--- config.mk ---
export PLATFORM = asap7
export DESIGN_NAME = riscv_reg_file
export DESIGN_NICKNAME = d
export VERILOG_FILES = /design/src/rtl/riscv_reg_file.sv
export SDC_FILE = /design/constraint.sdc
export NUM_CORES = 2
export LEC_CHECK = 0
export BUFFER_PORTS_ARGS = -buffer_cell BUFx4_ASAP7_75t_R
export CAP_MARGIN = 20
export CORE_MARGIN = 1.5
export CORE_UTILIZATION = 55
export CORNER = TC
export CTS_BUF_LIST = BUFx8_ASAP7_75t_R BUFx16f_ASAP7_75t_R
export DETAILED_ROUTE_END_ITERATION = 16
export HOLD_SLACK_MARGIN = 3.0
export PLACE_DENSITY_LB_ADDON = 0.05
export SLEW_MARGIN = 40
export SYNTH_ARGS = -nofsm -noshare
export SYNTH_HDL_FRONTEND = slang
export SYNTH_SLANG_ARGS = --single-unit
--- constraint.sdc ---
# times in ps, capacitances in fF
create_clock -name clk_i -period 360 [get_ports clk_i]
set_clock_uncertainty 20 [all_clocks]
set_input_delay 72 -clock clk_i [delete_from_list [all_inputs] [get_ports clk_i]]
set_output_delay 72 -clock clk_i [all_outputs]
set_load 0.5 [all_outputs]
--- src/rtl/riscv_reg_file.sv ---
// riscv_reg_file: RV32I register file, 31 stored registers plus hardwired x0,
// two combinational read ports and one rising-edge write port.
module riscv_reg_file #(
  parameter int DATA_WIDTH = 32,
  parameter int ADDR_WIDTH = 5
) (
  input  logic                  clk_i,
  input  logic                  reset_i,
  input  logic [ADDR_WIDTH-1:0] a1_i,
  input  logic [ADDR_WIDTH-1:0] a2_i,
  input  logic [ADDR_WIDTH-1:0] a3_i,
  input  logic [DATA_WIDTH-1:0] wd3_i,
  input  logic                  we3_i,
  output logic [DATA_WIDTH-1:0] reg_data_1_o,
  output logic [DATA_WIDTH-1:0] reg_data_2_o
);
  localparam int N = 2 ** ADDR_WIDTH;
  logic [DATA_WIDTH-1:0] regs_q [1:N-1];
  logic [DATA_WIDTH-1:0] regs_d [1:N-1];
  logic [DATA_WIDTH-1:0] rd_view [N];
  always_comb begin
    for (int i = 1; i < N; i++)
      regs_d[i] = (we3_i && a3_i == ADDR_WIDTH'(i)) ? wd3_i : regs_q[i];
  end
  always_ff @(posedge clk_i or negedge reset_i) begin
    if (!reset_i) begin
      for (int i = 1; i < N; i++) regs_q[i] <= '0;
    end else begin
      for (int i = 1; i < N; i++) regs_q[i] <= regs_d[i];
    end
  end
  // x0 has no storage; the read view supplies a constant zero in its slot
  assign rd_view[0] = '0;
  for (genvar g = 1; g < N; g++) begin : g_view
    assign rd_view[g] = regs_q[g];
  end
  assign reg_data_1_o = rd_view[a1_i];
  assign reg_data_2_o = rd_view[a2_i];
endmodule

==> impl_metrics.csv <==
group,metric,value,unit
status,status,"complete, but fails checks",
status,violations,"setup timing",
sta,fin_hold_ws,10.7,ps
routing,wl_m4,4540,um
critical_path,required,268,ps
placement,gp_congestion,0.612,
floorplan,core-area,1670,sq um
routing,routed_wl,28000,um
floorplan,io_pins,114,
sta,fmax,2160,MHz
sta,finalSetupViolCount,64,
layout,areaGrowthSynthToFinish,12.8,%
cts,max-clock-path-buffers,3,
grt,grt_pass1_wl,39700,um
layout,seq_area,376,sq um
layout,drive_above_1_share,27.1,%
min_path,min_path_type,"in2reg",
layout,finish.instance_area,1040,sq um
critical_path,cp_slowest_cell,"OR4x1",
sta,finalHoldViolCount,0,
routing,num_vias,73079,
synth,synthCells,6856,
sta,rsz0062_at_grt,"yes",
placement,place_area,1000,sq um
layout,largest_register_ffs,992,
layout,final_cell_mix,"1162 x AO21x1, 1006 x NOR2x1, 992 x DFFASRHQNx1, 992 x TIEHIx1, 794 x NAND2x1",
floorplan,rows,151,
critical_path,critPathLaunchType,"primary input",
routing,firstDrtPassIters,6,
critical_path,end_kind,"output pin",
grt,grt_start_max_net_pins,101,
placement,dp.cells,8184,
layout,n_antenna_cell,0,
routing,m3_length,13700,um
layout,final_common_cell,"AO21x1",
critical_path,cp_common_cell,"BUFx6f",
layout,stdcell_count,8487,
placement,dp_hpwl,18800,um
cts,clk_latency,116,ps
routing,drcViolationCount,0,
grt,gr-total-overflow,0,
routing,antenna_left,0,
floorplan,dieArea,1940,sq um
placement,io_buffers,113,
routing,drtIter0Drc,2163,
cts,clk_pin_slew,16,ps
synth,seq_area_frac_synth,40.6,%
critical_path,arrival,372,ps
layout,fin_util,62.5,%
sta,setup_ws,-104,ps
routing,wl_m2,9070,um
synth,ys_ff_latch,992,
critical_path,critPathKind,"in2out",
floorplan,die_h,44.0,um
synth,synth_area_per_cell,0.135,sq um
routing,vias_per_cell,8.61,
floorplan,initial_core_util,55.4,%
sta,slew_headroom,53.2,%
critical_path,cp_max_fo,37,
routing,wl_per_cell,3.30,um
synth,synth_cell_types,27,
sta,layout_min_cycle_time,464,ps
pwr,powerDensity,10500,nW/um^2
sta,final.period_utilization,129,%
synth,syn-cell-area,926,sq um
cts,htreeDepth,2,
pwr,ir_drop,7.09,mV
layout,multi_input_area,469,sq um
pwr,leakage,713,nW
sta,worstMarginPinSlew,150,ps
cts,cts_tree,"built",
floorplan,die_width,44.0,um
grt,track_usage,16.7,%
sta,drv_slew,0,
grt,grt_pass1_vias,61622,
cts,cts_sinks,992,
critical_path,cp_slowest_stage_delay,40,ps
layout,nFillCells,8903,
critical_path,path_cells,"BUFx12 -> BUFx6f -> BUFx10 -> BUFx6f -> NAND2x1 -> OA211x2 -> OR4x1 -> AO31x2 -> BUFx6f",
job,max_cap_viol_count,0,
cts,root_buffer,"BUFx8",
layout,nets,8113,
cts,cts_buffers,57,
synth,ys.warnings.count,1,
## per-stage QoR
| stage | setup slack (ps) | setup TNS (ps) | total power, mW |
|---|---|---|---|
| 2_1_floorplan | 0.358 | 0 | 7.66 |
| 3_3_place_gp | -96.4 | -5366 | 8.24 |
| 5_1_grt | -118 | -6417 | 11.2 |
| 6_report | -104 | -5776 | 10.9 |
| 4_1_cts | -110 | -6060 | 10.8 |
| 3_5_place_dp | -94.8 | -5432 | 8.29 |
## routing by layer
layer  share of wire (%)  GRT usage [%]  vias up
M1                     -              -    24869
M3                    49           34.6     6368
M5                   2.3           2.41       17
M6                 0.054              0        0
M7                     0              0        -
M4                    16           5.11      447
M2                    32           39.5    41378
## worst paths after layout
path	cells after the start	to	slack [ps]	startpoint
max in group asynchronous	7	rd_view[68]	86	reset_i
setup / recovery	9	reg_data_2_o[22]	-104	a2_i[0]
hold / removal	3	rd_view[879]	11	wd3_i[15]
min in group asynchronous	5	rd_view[298]	12	reset_i
hold reg to reg	2	rd_view[692]	53	rd_view[692]
setup reg to reg	5	rd_view[77]	166	rd_view[77]
## kinds of logic (layout without fill, tap and decap cells)
kind of cell	count (synthesis)	after routing	share of synthesized area (%)
compound gates	2496	2496	30.0
simple gates	2167	2167	20.7
flops	992	992	40.6
buf+inv	1200	1462	8.67
other cells	1	992	0.00473
## power breakdown
| group | internal [mW] | leakage (nW) | switching [mW] | total, mW |
|---|---|---|---|---|
| registers | 4.03 | 182 | 0.770 | 4.80 |
| logic | 2.02 | 497 | 1.67 | 3.69 |
| clock network | 1.23 | 34.0 | 1.21 | 2.43 |
| total | 7.27 | 713 | 3.64 | 10.9 |
## cell usage after synthesis
cell type,instances,area [sq um]
INVx2,2,0.117
AO31x2,64,14.9
BUFx2,542,39.5
DFFASRHQNx1,992,376
BUFx4f,16,1.87
AND3x1,108,9.45
OR2x2,2,0.175
NOR2x1,1006,88.0
OAI21x1,112,13.1
AOI211x1,64,11.2
INVx1,476,20.8
BUFx6f,16,2.33
OA221x2,56,13.1
AND4x1,6,0.612
OR4x1,128,13.1
AO21x1,1162,102
OA211x2,780,91.0
OA21x2,186,19.0
NAND2x1,794,69.5
TIEHIx1,1,0.0437
BUFx12f,15,3.94
AND2x2,122,10.7
BUFx3,132,11.5
AND2x4,1,0.146
INVx3,1,0.0729
AO221x1,16,2.33
AOI221x1,56,11.4
## final cells by class
| class | instances | share of cell area (%) |
|---|---|---|
| Tie cell | 992 | 4.16 |
| Inverter | 479 | 2.03 |
| Clock buffer | 72 | 1.96 |
| Tap cell | 378 | 1.06 |
| Clock inverter | 33 | 0.207 |
| Sequential cell | 992 | 36.0 |
| Multi-Input combinational cell | 4663 | 45.0 |
| Timing Repair Buffer | 878 | 9.59 |
## critical path: cells and delay by family
family | cells | cell delay [ps]
AO/OA/AOI/OAI | 2 | 61
buffers and inverters | 5 | 144
AND/OR/NAND/NOR | 2 | 51
## what timing repair did
action                      CTS  global route
hold endpoints to repair   1332             0
resized for setup           128             2
pin swaps                   191            67
setup endpoints to repair    64            64
setup buffers               104            27
hold buffers                 65             0
(Power assumes the default switching activity.)
